--- config.mk ---
export PLATFORM = ihp-sg13g2
export DESIGN_NAME = usb_ep_fifo_bridge
export DESIGN_NICKNAME = d
export VERILOG_FILES = /design/src/rtl/usb_ep_pkg.sv /design/src/rtl/usb_sync_fifo.sv /design/src/rtl/usb_ep_fifo_bridge.sv
export SDC_FILE = /design/constraint.sdc
export NUM_CORES = 1
export LEC_CHECK = 0
export BUFFER_PORTS_ARGS = -buffer_cell sg13g2_buf_4
export CAP_MARGIN = 10
export CORE_MARGIN = 20
export CORE_UTILIZATION = 65
export CTS_CLUSTER_DIAMETER = 200
export DETAILED_ROUTE_END_ITERATION = 12
export GPL_ROUTABILITY_DRIVEN = 0
export HOLD_SLACK_MARGIN = 0.15
export PLACE_DENSITY = 0.86
export SLEW_MARGIN = 5
export SYNTH_ARGS = -nofsm -noshare
export SYNTH_HDL_FRONTEND = slang
export SYNTH_SLANG_ARGS = --single-unit
--- constraint.sdc ---
create_clock -name clk -period 3.55 [get_ports clk]
set_clock_uncertainty 0.05 [all_clocks]
set_input_delay 0.71 -clock clk [delete_from_list [all_inputs] [get_ports clk]]
set_output_delay 0.71 -clock clk [all_outputs]
set_load 0.005 [all_outputs]
--- src/rtl/usb_ep_pkg.sv ---
// Shared definitions for the USB endpoint FIFO bridge: IN-side FSM states,
// USB length field width and the default maximum IN packet size.
package usb_ep_pkg;

    localparam int unsigned USB_LEN_W       = 12;
    localparam int unsigned MAX_PKT_DEFAULT = 64;

    typedef enum logic [0:0] {
        IDLE = 1'b0,
        SEND = 1'b1
    } tx_state_e;

endpackage

--- src/rtl/usb_sync_fifo.sv ---
// Single-clock show-ahead FIFO: rdata always presents the head entry, and
// push/pop are each ignored when they would overflow or underflow.
module usb_sync_fifo #(
    parameter int unsigned DEPTH = 64,
    parameter int unsigned W     = 8
) (
    input  logic                   clk,
    input  logic                   rst,
    input  logic                   push,
    input  logic [W-1:0]           wdata,
    input  logic                   pop,
    output logic [W-1:0]           rdata,
    output logic                   empty,
    output logic [$clog2(DEPTH):0] count
);

    localparam int unsigned AW = $clog2(DEPTH);
    localparam int unsigned CW = AW + 1;

    logic [W-1:0]  mem_q [DEPTH];
    logic [AW-1:0] wr_ptr_q;
    logic [AW-1:0] rd_ptr_q;
    logic [CW-1:0] count_q;
    logic          full;
    logic          do_push;
    logic          do_pop;

    always_comb begin
        full    = (count_q == CW'(DEPTH));
        empty   = (count_q == '0);
        do_push = push && !full;
        do_pop  = pop && !empty;
        rdata   = mem_q[rd_ptr_q];
        count   = count_q;
    end

    // Storage is deliberately left out of reset; only pointers and count clear.
    always_ff @(posedge clk) begin
        if (do_push) begin
            mem_q[wr_ptr_q] <= wdata;
        end
    end

    always_ff @(posedge clk) begin
        if (rst) begin
            wr_ptr_q <= '0;
            rd_ptr_q <= '0;
            count_q  <= '0;
        end else begin
            if (do_push) wr_ptr_q <= wr_ptr_q + AW'(1);
            if (do_pop)  rd_ptr_q <= rd_ptr_q + AW'(1);
            case ({do_push, do_pop})
                2'b10:   count_q <= count_q + CW'(1);
                2'b01:   count_q <= count_q - CW'(1);
                default: count_q <= count_q;
            endcase
        end
    end

endmodule

--- src/rtl/usb_ep_fifo_bridge.sv ---
// Bridges one USB endpoint's IN/OUT byte streams to user valid/ready streams
// through two FIFOs, with an optional internal OUT->IN loopback.
module usb_ep_fifo_bridge
    import usb_ep_pkg::*;
#(
    parameter int unsigned EP_NUM   = 2,
    parameter int unsigned DEPTH    = 64,
    parameter int unsigned MAX_PKT  = MAX_PKT_DEFAULT,
    parameter int unsigned LOOPBACK = 0
) (
    input  logic                 clk,
    input  logic                 rst,
    input  logic [3:0]           endpt,
    input  logic                 txact,
    input  logic                 txpop,
    output logic                 txval,
    output logic                 txcork,
    output logic [7:0]           txdat,
    output logic [USB_LEN_W-1:0] txdat_len,
    input  logic                 rxact,
    input  logic                 rxval,
    output logic                 rxrdy,
    input  logic [7:0]           rxdat,
    input  logic [7:0]           usr_tx_data,
    input  logic                 usr_tx_valid,
    output logic                 usr_tx_ready,
    output logic [7:0]           usr_rx_data,
    output logic                 usr_rx_valid,
    input  logic                 usr_rx_ready
);

    localparam int unsigned CW = $clog2(DEPTH) + 1;
    localparam bit          LB = (LOOPBACK != 0);

    tx_state_e            state_q, state_d;
    logic [USB_LEN_W-1:0] len_q, len_d;
    logic [USB_LEN_W-1:0] sent_q, sent_d;

    logic          sel, tx_more, lb_move;
    logic          txf_push, txf_pop, txf_empty, txf_full;
    logic [7:0]    txf_wdata, txf_rdata;
    logic [CW-1:0] txf_count;
    logic          rxf_push, rxf_pop, rxf_empty, rxf_full;
    logic [7:0]    rxf_rdata;
    logic [CW-1:0] rxf_count;
    logic [31:0]   txf_count_w;

    usb_sync_fifo #(.DEPTH(DEPTH), .W(8)) u_txf (
        .clk(clk), .rst(rst), .push(txf_push), .wdata(txf_wdata), .pop(txf_pop),
        .rdata(txf_rdata), .empty(txf_empty), .count(txf_count)
    );

    usb_sync_fifo #(.DEPTH(DEPTH), .W(8)) u_rxf (
        .clk(clk), .rst(rst), .push(rxf_push), .wdata(rxdat), .pop(rxf_pop),
        .rdata(rxf_rdata), .empty(rxf_empty), .count(rxf_count)
    );

    always_comb begin
        sel      = (endpt == 4'(EP_NUM));
        txf_full = (txf_count == CW'(DEPTH));
        rxf_full = (rxf_count == CW'(DEPTH));
        tx_more  = (state_q == SEND) && (sent_q < len_q);
        lb_move  = LB && !rxf_empty && !txf_full;

        usr_tx_ready = !rst && !LB && !txf_full;
        usr_rx_valid = !rst && !LB && !rxf_empty;
        usr_rx_data  = LB ? '0 : rxf_rdata;
        txval        = !rst && tx_more;
        txcork       = rst || ((state_q == IDLE) && txf_empty);
        txdat        = txf_rdata;
        txdat_len    = len_q;
        rxrdy        = !rst && sel && rxact && !rxf_full;

        txf_push  = LB ? lb_move : (usr_tx_valid && usr_tx_ready);
        txf_wdata = LB ? rxf_rdata : usr_tx_data;
        txf_pop   = tx_more && txpop;
        rxf_push  = rxval && rxrdy;
        rxf_pop   = LB ? lb_move : (usr_rx_valid && usr_rx_ready);
    end

    // Packet length is frozen at IN start; later TXF writes wait for the next packet.
    always_comb begin
        state_d     = state_q;
        len_d       = len_q;
        sent_d      = sent_q;
        txf_count_w = 32'(txf_count);
        case (state_q)
            IDLE: begin
                if (txact && sel) begin
                    state_d = SEND;
                    len_d   = (txf_count_w > MAX_PKT) ? USB_LEN_W'(MAX_PKT)
                                                      : USB_LEN_W'(txf_count_w);
                    sent_d  = '0;
                end
            end
            SEND: begin
                if (txf_pop) sent_d = sent_q + USB_LEN_W'(1);
                if (!txact || !sel) state_d = IDLE;
            end
            default: state_d = IDLE;
        endcase
    end

    always_ff @(posedge clk) begin
        if (rst) begin
            state_q <= IDLE;
            len_q   <= '0;
            sent_q  <= '0;
        end else begin
            state_q <= state_d;
            len_q   <= len_d;
            sent_q  <= sent_d;
        end
    end

endmodule

==> impl_results.md, run 1 <==
* Fin nets at 4620
* CP Data Required Time at 2.79 ns
* Share of layout cells above drive strength 1 at 0.0672
* Chip width at 420 um
* Postcts setup bufs at 0
* Post-DP HPWL at 118000 um
* Top Ports at 61
* Synthesized flop and latch total at 1094
* DRT antenna net count at 0
* Flop pwr share at 0.565
* Final worst path period share at 0.884
* Final WL at 165000 um
* Well Taps at 0
* Fin area at 109000 sq um
* Switching Fraction at 0.152
* DP Area at 100000 sq um
* TritonCTS clock tree: done
* RSZ-0062 raised after global routing: no
* Final WS setup at 0.413 ns
* WHS at 0.220 ns
* Root Buffer: buf_16
* Main combinational cell family by area after synthesis: multiplexers
* Startpoint types: flop
* Vias in the first global route at 31600
* Layout area overhead at 16.6%
* Failing checks: fanout limit
* Clk Latency, worst-skew pair at 0.40 ns
* Initial antenna violation count at 0
* Rel. slew slack at 0.625
* DRT Pass-1 Iters at 5
* Cell Area, Synth at 93700 sq um
* Mapped Cells at 3358
* Worst Hold Class: flop to flop
* Grt Metal2 use at 0.285
* Initial drt markers at 1447
* Final setup viols at 0
* H-tree levels at 5
* Clock power frac at 0.393
* Yosys cell types at 40
* Post-route setup TNS at 0 ns
* NetSw at 4.55 mW
* GR Overflow Total at 0
* Post-synthesis sequential area ratio at 0.572
* F_max at 319 MHz
* Core ar. at 142000 sq um
* XOR/XNOR share of the synthesized area at 0.00480
* Max Cap Viol at 0
* Int Pwr at 25.5 mW
* Slew Limit Fails at 0
* Metal3 WL at 75300 um
* Crit path DAT at 2.38 ns
* Clock-pin slew on the worst setup and hold paths at 0.02 ns
* Largest net degree at the start of global routing at 17
* CP Class: flop to output pin
* Input/output buffers at 55
* Maximum VDD drop at 7970 uV
* Longest Clk Path Bufs at 4
* Ys Warns at 1
* Power density over the cells at 275 nW/um^2
* Metal3 global-route usage at 0.199
* Drt via density at 6.29
* Metal4 usage at 0.00163
* First-pass GRT wire length at 248000 um
* Die height at 420 um
* Syn_area_per_cell at 27.9 sq um
* Die ar. at 176000 sq um
* GRT Overall Usage at 0.119
* Compound-gate portion of the synthesized area at 0.00631
* Comb pwr share at 0.042
* Most used routing layer in global routing: Metal2
* Status: complete, but fails checks
* DR vias at 28900
* DRC Markers at 0
* Hold Fails Final Rpt at 0
* # clock sinks at 1094
* Simple-gate share of the synthesized area at 0.0346
* Gates resized, CTS repair at 0
* Mux cell area share after synthesis at 0.335
* Max-fanout violation count at 1
* WL/cell at 35.9 um
* Metal2 wire length at 86300 um
* Antenna Cells at 0
* Worst-path maximum fanout at 8
* Post-CTS Hold Fix Bufs at 0
* Metal4 wire len at 3320 um
* Setup crit end kind: output pin
* Row cnt at 99
* Initial Util at 0.661
* CTS buffer count at 186
* Dpl ws at 0.660 ns
* Worst-Margin Slew at 0.940 ns
* Min Tclk post-route at 3.14 ns
* Static Leak at 2900 nW
==> cell usage after synthesis <==
master,count,area (sq um)
nand2_2,5,54.4
nand2_1,97,704
inv_2,1,7.26
mux2_1,1036,18800
nor2b_2,4,50.8
nand3_1,21,191
dfrbpq_1,1094,53600
nor4_2,1,21.8
nor3_1,9,81.6
buf_8,13,307
and3_1,10,127
nor3_2,1,16.3
xor2_1,19,276
buf_1,209,1520
buf_16,2,90.7
nand3b_1,11,140
a21oi_1,32,290
a21o_1,3,38.1
nor2b_1,24,218
inv_1,9,49.0
o21ai_1,17,154
nor2_1,114,827
or3_1,1,12.7
or2_1,4,36.3
or4_1,2,29.0
nand4_1,14,152
nand2b_1,22,200
and2_1,28,254
a22oi_1,2,21.7
tiehi,1,7.26
mux4_1,330,12600
xnor2_1,12,174
a21oi_2,5,72.6
buf_4,140,2030
nor4_1,5,54.4
a221oi_1,1,14.5
buf_2,52,472
nor2_2,3,32.7
and4_1,3,43.5
tielo,1,7.26
==> stage by stage <==
stage               cells  power [mW]   util
finish               4600        30.0  0.770
global route         4600        30.6  0.770
CTS                  4600        30.0  0.770
detailed placement   4404        18.3  0.708
global placement     4404        18.3  0.708
floorplan            4455        18.0      -
==> placed cells by master (no fill, tap or decap), drive strengths merged, types with 4 or more instances in the layout <==
cell / count
dfrbpq: 1094
tiehi: 1094
mux2: 1036
buf: 560
mux4: 330
nor2: 117
nand2: 102
a21oi: 37
and2: 28
nor2b: 28
nand2b: 22
nand3: 21
xor2: 19
o21ai: 17
nand4: 14
xnor2: 12
nand3b: 11
inv: 11
and3: 10
nor3: 10
nor4: 6
tielo: 5
or2: 4
==> state kept, by name, indices dropped and copies added (netlist names), 7 cells and up, named ones only <==
signal,count
u_txf.mem_q,512
u_rxf.count,7
u_rxf.mem_q,512
txdat_len,7
u_txf.count,7
sent_q,12
==> final cells by class <==
class / count / area, sq um
Multi-Input combinational cell: 1836 / 35700
Tie cell: 1099 / 7980
Clock buffer: 195 / 8850
Fill cell: 4780 / 32600
Timing Repair Buffer: 365 / 3190
Inverter: 10 / 56.2
Sequential cell: 1094 / 53600
Clock inverter: 1 / 7.26
==> metal layers <==
metal   part of all wire  vias up
Metal4             0.020        6
Metal5           0.00029        -
Metal3              0.46      452
Metal2              0.52    13700
Metal1                 -    14800
==> critical path, cell delays in order (launching register included) <==
cell and delay, ns:
dfrbpq_1 0.35, buf_2 0.20, buf_8 0.12, buf_2 0.20
buf_4 0.22, mux4_1 0.30, mux4_1 0.22, mux4_1 0.25
buf_4 0.11
==> path summary, 6_finish.rpt <==
kind,from,end,slack [ns],cells after the start
setup / recovery,flop,usr_rx_data[5],0.41,8
hold / removal,sent_q[9],sent_q[9],0.22,1
setup reg to reg,u_rxf.count[0],u_rxf.mem_q[49][7],1.13,8
hold reg to reg,sent_q[9],sent_q[9],0.22,1
==> power groups by stage <==
stage / sequential, mW / combinational (mW) / clock [mW]
6_report: 17.0 / 1.26 / 11.8
5_1_grt: 17.0 / 1.36 / 12.2
2_1_floorplan: 17.1 / 0.936 / 0
3_5_place_dp: 17.1 / 1.23 / 0
4_1_cts: 17.0 / 1.24 / 11.8
3_3_place_gp: 17.1 / 1.21 / 0
==> kinds of logic (layout without fill, tap and decap cells) <==
logic type | after synthesis | after routing
and+or+nand+nor | 379 | 379
buffers and inverters | 426 | 571
AOI/OAI and AO/OA | 60 | 60
DFF | 1094 | 1094
other | 2 | 1099
xor gates and xnor gates | 31 | 31
muxes | 1366 | 1366
Power figures use the tool's default switching activity.
==> run 2, diff against run 1 <==
ABC_AREA = 1   (was default)
==> run 2 against run 1 <==
Net effect: the flow still finishes with violations (fanout limit); flip-flop and latch count unchanged; largest cell class unchanged; wire length up 25%; area after synthesis up 3.6%; first-iteration DRC count rose to 2.6 times the previous value; sequential share of layout area down 2.2 points; design area up 4.7%; final cell count up 65%.
==> impl_results.md, run 2 <==
* Synth area leader: dfrbpq_1 (unchanged)
* Top-count cell post-synth: nand2_1 (was dfrbpq_1)
* Largest regs: u_rxf.mem_q (512), u_txf.mem_q (512), sent_q (12) (unchanged)
* DRT Pass-1 Iters at 5 (unchanged)
* Post-route setup TNS at 0 ns (unchanged)
* DR vias at 47900 (was 28900)
* Min Tclk post-route at 3.36 ns (was 3.14 ns)
* WL/cell at 27.3 um (was 35.9 um)
* Hold Fails Final Rpt at 0 (unchanged)
* # clock sinks at 1094 (unchanged)
* Design Power at 29.9 mW (was 30.0 mW)
* Well Taps at 0 (unchanged)
* Clock-pin slew on the worst setup and hold paths at 0.02 ns (about the same)
* Commonest non-fill, non-tap cell in the layout: nand2_1
* Max-fanout violation count at 1 (unchanged)
* Initial antenna violation count at 0 (unchanged)
* H-tree levels at 5 (unchanged)
* Post-CTS Hold Fix Bufs at 0 (unchanged)
* Final WS setup at 0.190 ns (was 0.413 ns)
* Chip width at 427 um (was 420 um)
* RSZ-0062 raised after global routing: no (unchanged)
* Worst-path maximum fanout at 8 (unchanged)
* DRC Markers at 0 (unchanged)
* Final setup viols at 0 (unchanged)
* Mapped Cells at 6128 (was 3358)
* Worst-Margin Slew at 0.862 ns (was 0.940 ns)
* Cell Area, Synth at 97100 sq um (was 93700 sq um)
* Startpoint types: flop (unchanged)
* Crit path DAT at 2.60 ns (was 2.38 ns)
* Dpl ws at 0.696 ns (was 0.660 ns)
* Syn_area_per_cell at 15.8 sq um (was 27.9 sq um)
* GRT Overall Usage at 0.143 (was 0.119)
* CP Class: flop to output pin (unchanged)
* Rel. slew slack at 0.656 (was 0.625)
* Drt via density at 6.31 (was 6.29)
* Antenna Cells at 0 (unchanged)
* Row cnt at 101 (was 99)
* Static Leak at 2820 nW (was 2900 nW)
* Final WL at 207000 um (was 165000 um)
* Die height at 427 um (was 420 um)
* Vias in the first global route at 45100 (was 31600)
* Most frequent cells after synthesis: nand2_1 (1394), o21ai_1 (1252), dfrbpq_1 (1094) (was dfrbpq_1 (1094), mux2_1 (1036), mux4_1 (330))
* Reg-to-Reg Start: u_txf.count[2] (was u_rxf.count[0])
* First-pass GRT wire length at 319000 um (was 248000 um)
* DRT antenna net count at 0 (unchanged)
* Maximum VDD drop at 7650 uV (was 7970 uV)
* Post-DP HPWL at 148000 um (was 118000 um)
* Post-synth top area share at 0.552 (was 0.572)
* Die ar. at 182000 sq um (was 176000 sq um)
* Synth Flop Type: dfrbpq_1 (unchanged)
* Share of layout cells above drive strength 1 at 0.0411 (was 0.0672)
* CP Data Required Time at 2.79 ns (about the same)
* R2R Path End: u_txf.count[6] (was u_rxf.mem_q[49][7])
* Reg2reg path depth at 12 (was 8)
* Gates resized, CTS repair at 0 (unchanged)
* Largest net degree at the start of global routing at 17 (unchanged)
* Failing checks: fanout limit (unchanged)
* Worst Hold Class: flop to flop (unchanged)
* Layout area overhead at 17.9% (was 16.6%)
* Synthesized flop and latch total at 1094 (unchanged)
* Core ar. at 147000 sq um (was 142000 sq um)
* Hold Crit Depth at 2 (was 1)
* Setup crit end kind: output pin (unchanged)
* Longest Clk Path Bufs at 4 (unchanged)
* Initial Util at 0.659 (was 0.661)
* HP Start: u_rxf.mem_q[31][6] (was sent_q[9])
* Commonest non-fill, non-tap cells in the layout: nand2_1 (1394), o21ai_1 (1252), dfrbpq_1 (1094), tiehi (1094), buf_1 (749) (was dfrbpq_1 (1094), tiehi (1094), mux2_1 (1036), mux4_1 (330), buf_1 (272))
* Area contributors post-synth: dfrbpq_1 (55%), o21ai_1 (12%), nand2_1 (10%) (was dfrbpq_1 (57%), mux2_1 (20%), mux4_1 (13%))
* Power density over the cells at 261 nW/um^2 (was 275 nW/um^2)
* Final worst path period share at 0.946 (was 0.884)
* Max Cap Viol at 0 (unchanged)
* Initial drt markers at 3827 (was 1447)
* Hold EP: u_rxf.mem_q[31][6] (was sent_q[9])
* Root Buffer: buf_16 (unchanged)
* Fin nets at 7606 (was 4620)
* Yosys cell types at 38 (was 40)
* Ys Warns at 1 (unchanged)
* Slew Limit Fails at 0 (unchanged)
* TritonCTS clock tree: done (unchanged)
* Top Ports at 61 (unchanged)
* Input/output buffers at 55 (unchanged)
* Status: complete, but fails checks (unchanged)
* GR Overflow Total at 0 (unchanged)
* CTS buffer count at 186 (unchanged)
* Postcts setup bufs at 0 (unchanged)
* F_max at 298 MHz (was 319 MHz)
* Post-synthesis sequential area ratio at 0.552 (was 0.572)
* Reg2Reg Setup Slack at 1.01 ns (was 1.13 ns)
* Clk Latency, worst-skew pair at 0.41 ns (was 0.40 ns)
[run 2: critical path, cell delays in order, from the launching register on]
cell,delay [ns]
dfrbpq_1,0.27
buf_1,0.21
buf_1,0.24
buf_1,0.20
buf_1,0.20
buf_1,0.22
nand2b_1,0.09
a22oi_1,0.10
a21oi_1,0.09
a22oi_1,0.14
nand2_1,0.11
nand3_1,0.07
nand2_1,0.14
buf_4,0.12
[run 2: power by group]
| group | switching [mW] | internal [mW] | total [mW] |
|---|---|---|---|
| Sequential | 0.0536 | 16.9 | 16.9 |
| Combinational | 0.796 | 0.304 | 1.10 |
| Clock | 3.86 | 7.99 | 11.9 |
| Total | 4.71 | 25.1 | 29.9 |
[run 2: area by class of cell]
class / count / area (sq um)
timing repair buffer: 816 / 6370
clock buffer: 195 / 8850
multi-input combinational: 4046 / 35800
clock inverter: 1 / 7.26
fill: 5731 / 32900
inverter: 335 / 1870
sequential: 1094 / 53600
tie: 1099 / 7980
[run 2: cell families (layout without fill, tap and decap cells)]
group                     count (synthesis)  in the layout  share of synthesized area
AOI/OAI and AO/OA                      1898           1898                      0.183
xor gates and xnor gates                 10             10                    0.00149
buffers and inverters                   986           1347                     0.0792
DFF                                    1094           1094                      0.552
muxes                                   114            114                     0.0213
other                                     2           1099                   0.000149
and+or+nand+nor                        2024           2024                      0.163
[run 2: per-layer routing]
metal / wire [um] / global-route usage / part of all wire
Metal4: 19600 / 0.0108 / 0.095
Metal5: 227 / 0 / 0.0011
Metal2: 105000 / 0.376 / 0.51
Metal3: 82300 / 0.203 / 0.40
[run 2: through the flow]
stage | hold slack (ns) | util | cell area (sq um) | std cells
floorplan | 0.207 | - | 105000 | 7225
finish | 0.234 | 0.777 | 114000 | 7586
detailed placement | 0.225 | 0.717 | 106000 | 7390
global placement | 0.222 | 0.717 | 106000 | 7390
global route | 0.246 | 0.777 | 114000 | 7586
CTS | 0.236 | 0.777 | 114000 | 7586
[run 2: worst max-delay path by stage]
stage | depth (start not counted) | end | slack (ns) | from
finish | 13 | usr_rx_data[2] | 0.19 | flop
detailed placement | 13 | usr_rx_data[6] | 0.70 | flop
global placement | 12 | usr_rx_data[4] | 0.73 | flop
floorplan | 16 | u_rxf.count[6] | 1.50 | endpt[2]
CTS | 12 | usr_rx_data[4] | 0.19 | flop
global route | 12 | usr_rx_data[4] | 0.01 | flop
==> run 3, diff against run 2 <==
CORE_ASPECT_RATIO = 1.2   (was default)
==> run 3 against run 2 <==
Net effect: clock power about the same; clock-buffer cell count stayed put; die area about the same; total power grew 0.13%; setup slack better by 0.072 ns; largest power group unchanged; final cell count about the same; register-to-register slack improved by 0.28 ns; via count increased by 1.5%; non-clock buffer count shrank 1; critical endpoint is now txdat[5]; sequential share of layout area about the same; worst hold slack worse by 0.0082 ns; the flow still finishes with violations (fanout limit); first-iteration DRC count rose by 11%.
==> impl_results.md, run 3 (synthesis gave the netlist of run 2 again) <==
* Status: complete, but fails checks (unchanged)
* Failing checks: fanout limit (unchanged)
* Clock-pin slew on the worst setup and hold paths at 0.03 ns (was 0.02 ns)
* Power density over the cells at 261 nW/um^2 (about the same)
* Worst Hold Class: flop to flop (unchanged)
* Reg-to-Reg Start: u_txf.count[3] (was u_txf.count[2])
* Layout area overhead at 17.9% (about the same)
* Worst path cell trace: inv_1, buf_1, buf_2, buf_1, a21oi_1, a221oi_1, o21ai_1, nand3b_1, nand3_1, o21ai_1, buf_4 (was buf_1, buf_1, buf_1, buf_1, buf_1, nand2b_1, a22oi_1, a21oi_1, a22oi_1, nand2_1, nand3_1, nand2_1, buf_4)
* Final setup viols at 0 (unchanged)
* Fillers at 5834 (was 5731)
* Share of layout cells above drive strength 1 at 0.0431 (was 0.0411)
* Post-route insts no fill at 7585 (was 7586)
* Slowest-stage cell, CP: a221oi_1 (was dfrbpq_1)
* DR vias at 48600 (was 47900)
* DRT antenna net count at 0 (unchanged)
* Antenna Cells at 0 (unchanged)
* Fin nets at 7605 (was 7606)
* Die ar. at 182000 sq um (about the same)
* Initial antenna violation count at 0 (unchanged)
* Post-CTS Hold Fix Bufs at 0 (unchanged)
* CP Class: flop to output pin (unchanged)
* Slew Limit Fails at 0 (unchanged)
* R2R Path End: u_txf.mem_q[52][5] (was u_txf.count[6])
* DP Area at 106000 sq um (about the same)
* Worst-Margin Slew at 0.869 ns (was 0.862 ns)
* WL/cell at 27.6 um (was 27.3 um)
* Top Ports at 61 (unchanged)
* Post-route setup TNS at 0 ns (unchanged)
* RSZ-0062 raised after global routing: no (unchanged)
* Reg2reg path depth at 10 (was 12)
* Number of stages on the worst setup path at 11 (was 13)
* Postcts setup bufs at 0 (unchanged)
* Worst path bufs/invs at 5 (was 6)
* Largest regs: u_rxf.mem_q (512), u_txf.mem_q (512), sent_q (12) (unchanged)
* Dpl cells at 7389 (was 7390)
* Min Tclk post-route at 3.29 ns (was 3.36 ns)
* H-tree levels at 5 (unchanged)
* Gates resized, CTS repair at 0 (unchanged)
* Setup crit end kind: output pin (unchanged)
* Reg2Reg Setup Slack at 1.29 ns (was 1.01 ns)
* Initial Util at 0.657 (was 0.659)
* Chip width at 393 um (was 427 um)
* First-pass GRT wire length at 319000 um (about the same)
* Startpoint types: flop (unchanged)
* Fin area at 115000 sq um (was 114000 sq um)
* Max Cap Viol at 0 (unchanged)
* Vias in the first global route at 45300 (was 45100)
* Input/output buffers at 55 (unchanged)
* DRT Pass-1 Iters at 5 (unchanged)
* Post-DP HPWL at 152000 um (was 148000 um)
* Drt via density at 6.40 (was 6.31)
* Commonest non-fill, non-tap cell in the layout: nand2_1 (unchanged)
* Maximum VDD drop at 6210 uV (was 7650 uV)
* Root Buffer: buf_16 (unchanged)
* F_max at 304 MHz (was 298 MHz)
* Final Util at 0.775 (was 0.777)
* Static Leak at 2840 nW (was 2820 nW)
* CP top delay family: buffers and inverters (unchanged)
* GR Overflow Total at 0 (unchanged)
* Worst path max stage delay at 0.29 ns (was 0.27 ns)
* Max-fanout violation count at 1 (unchanged)
* CP Data Required Time at 2.79 ns (about the same)
* Die height at 463 um (was 427 um)
* Final worst path period share at 0.926 (was 0.946)
* GRT Overall Usage at 0.145 (was 0.143)
* DRC Markers at 0 (unchanged)
* TritonCTS clock tree: done (unchanged)
* Design Power at 29.9 mW (about the same)
* Longest Clk Path Bufs at 4 (unchanged)
* Commonest non-fill, non-tap cells in the layout: nand2_1 (1394), o21ai_1 (1252), tiehi (1094), dfrbpq_1 (1093), buf_1 (735) (was nand2_1 (1394), o21ai_1 (1252), dfrbpq_1 (1094), tiehi (1094), buf_1 (749))
* Rel. slew slack at 0.654 (was 0.656)
* Initial drt markers at 4234 (was 3827)
* Core ar. at 148000 sq um (was 147000 sq um)
* CTS buffer count at 186 (unchanged)
* Well Taps at 0 (unchanged)
* Clk Latency, worst-skew pair at 0.41 ns (about the same)
* Largest net degree at the start of global routing at 17 (unchanged)
* Hold Fails Final Rpt at 0 (unchanged)
* # clock sinks at 1094 (unchanged)
* Crit path to: txdat[5] (was usr_rx_data[2])
* Worst-path maximum fanout at 8 (unchanged)
* Row cnt at 111 (was 101)
* Crit path DAT at 2.53 ns (was 2.60 ns)
* Final WL at 210000 um (was 207000 um)
run 3: power by group:
group | internal [mW] | switching, mW
logic | 0.314 | 0.803
clock network | 7.99 | 3.88
registers | 16.9 | 0.0562
total | 25.2 | 4.74
run 3: worst min path at each step:
stage                 startpoint         end  slack [ns]  cells after the start
6_report              sent_q[11]  sent_q[11]        0.23                      1
5_1_grt               sent_q[11]  sent_q[11]        0.23                      1
4_1_cts               sent_q[11]  sent_q[11]        0.23                      1
3_5_place_dp          sent_q[11]  sent_q[11]        0.22                      1
3_3_place_gp           sent_q[8]   sent_q[8]        0.22                      2
2_1_floorplan  u_txf.rd_ptr_q[5]        flop        0.21                      1
run 3: metrics by stage:
| stage | hold slack [ns] | setup slack (ns) |
|---|---|---|
| final | 0.226 | 0.263 |
| after global routing | 0.231 | 0.0196 |
| after CTS | 0.226 | 0.109 |
| after detailed placement | 0.218 | 0.659 |
| after global placement | 0.219 | 0.731 |
| after floorplan | 0.207 | 1.50 |
run 3: routing by layer:
metal / routed length [um] / global-route usage
Metal3: 78600 / 0.195
Metal5: 459 / 0
Metal4: 24300 / 0.0211
Metal2: 106000 / 0.386
run 3: layout make-up:
class | instances | area (sq um) | share of cell area
tie | 1099 | 7980 | 0.0696
clock buffer | 195 | 8850 | 0.0772
inverter | 335 | 1870 | 0.0163
sequential | 1094 | 53600 | 0.468
multi-input combinational | 4046 | 35800 | 0.313
clock inverter | 1 | 7.26 | 0.0000634
timing repair buffer | 815 | 6410 | 0.0560
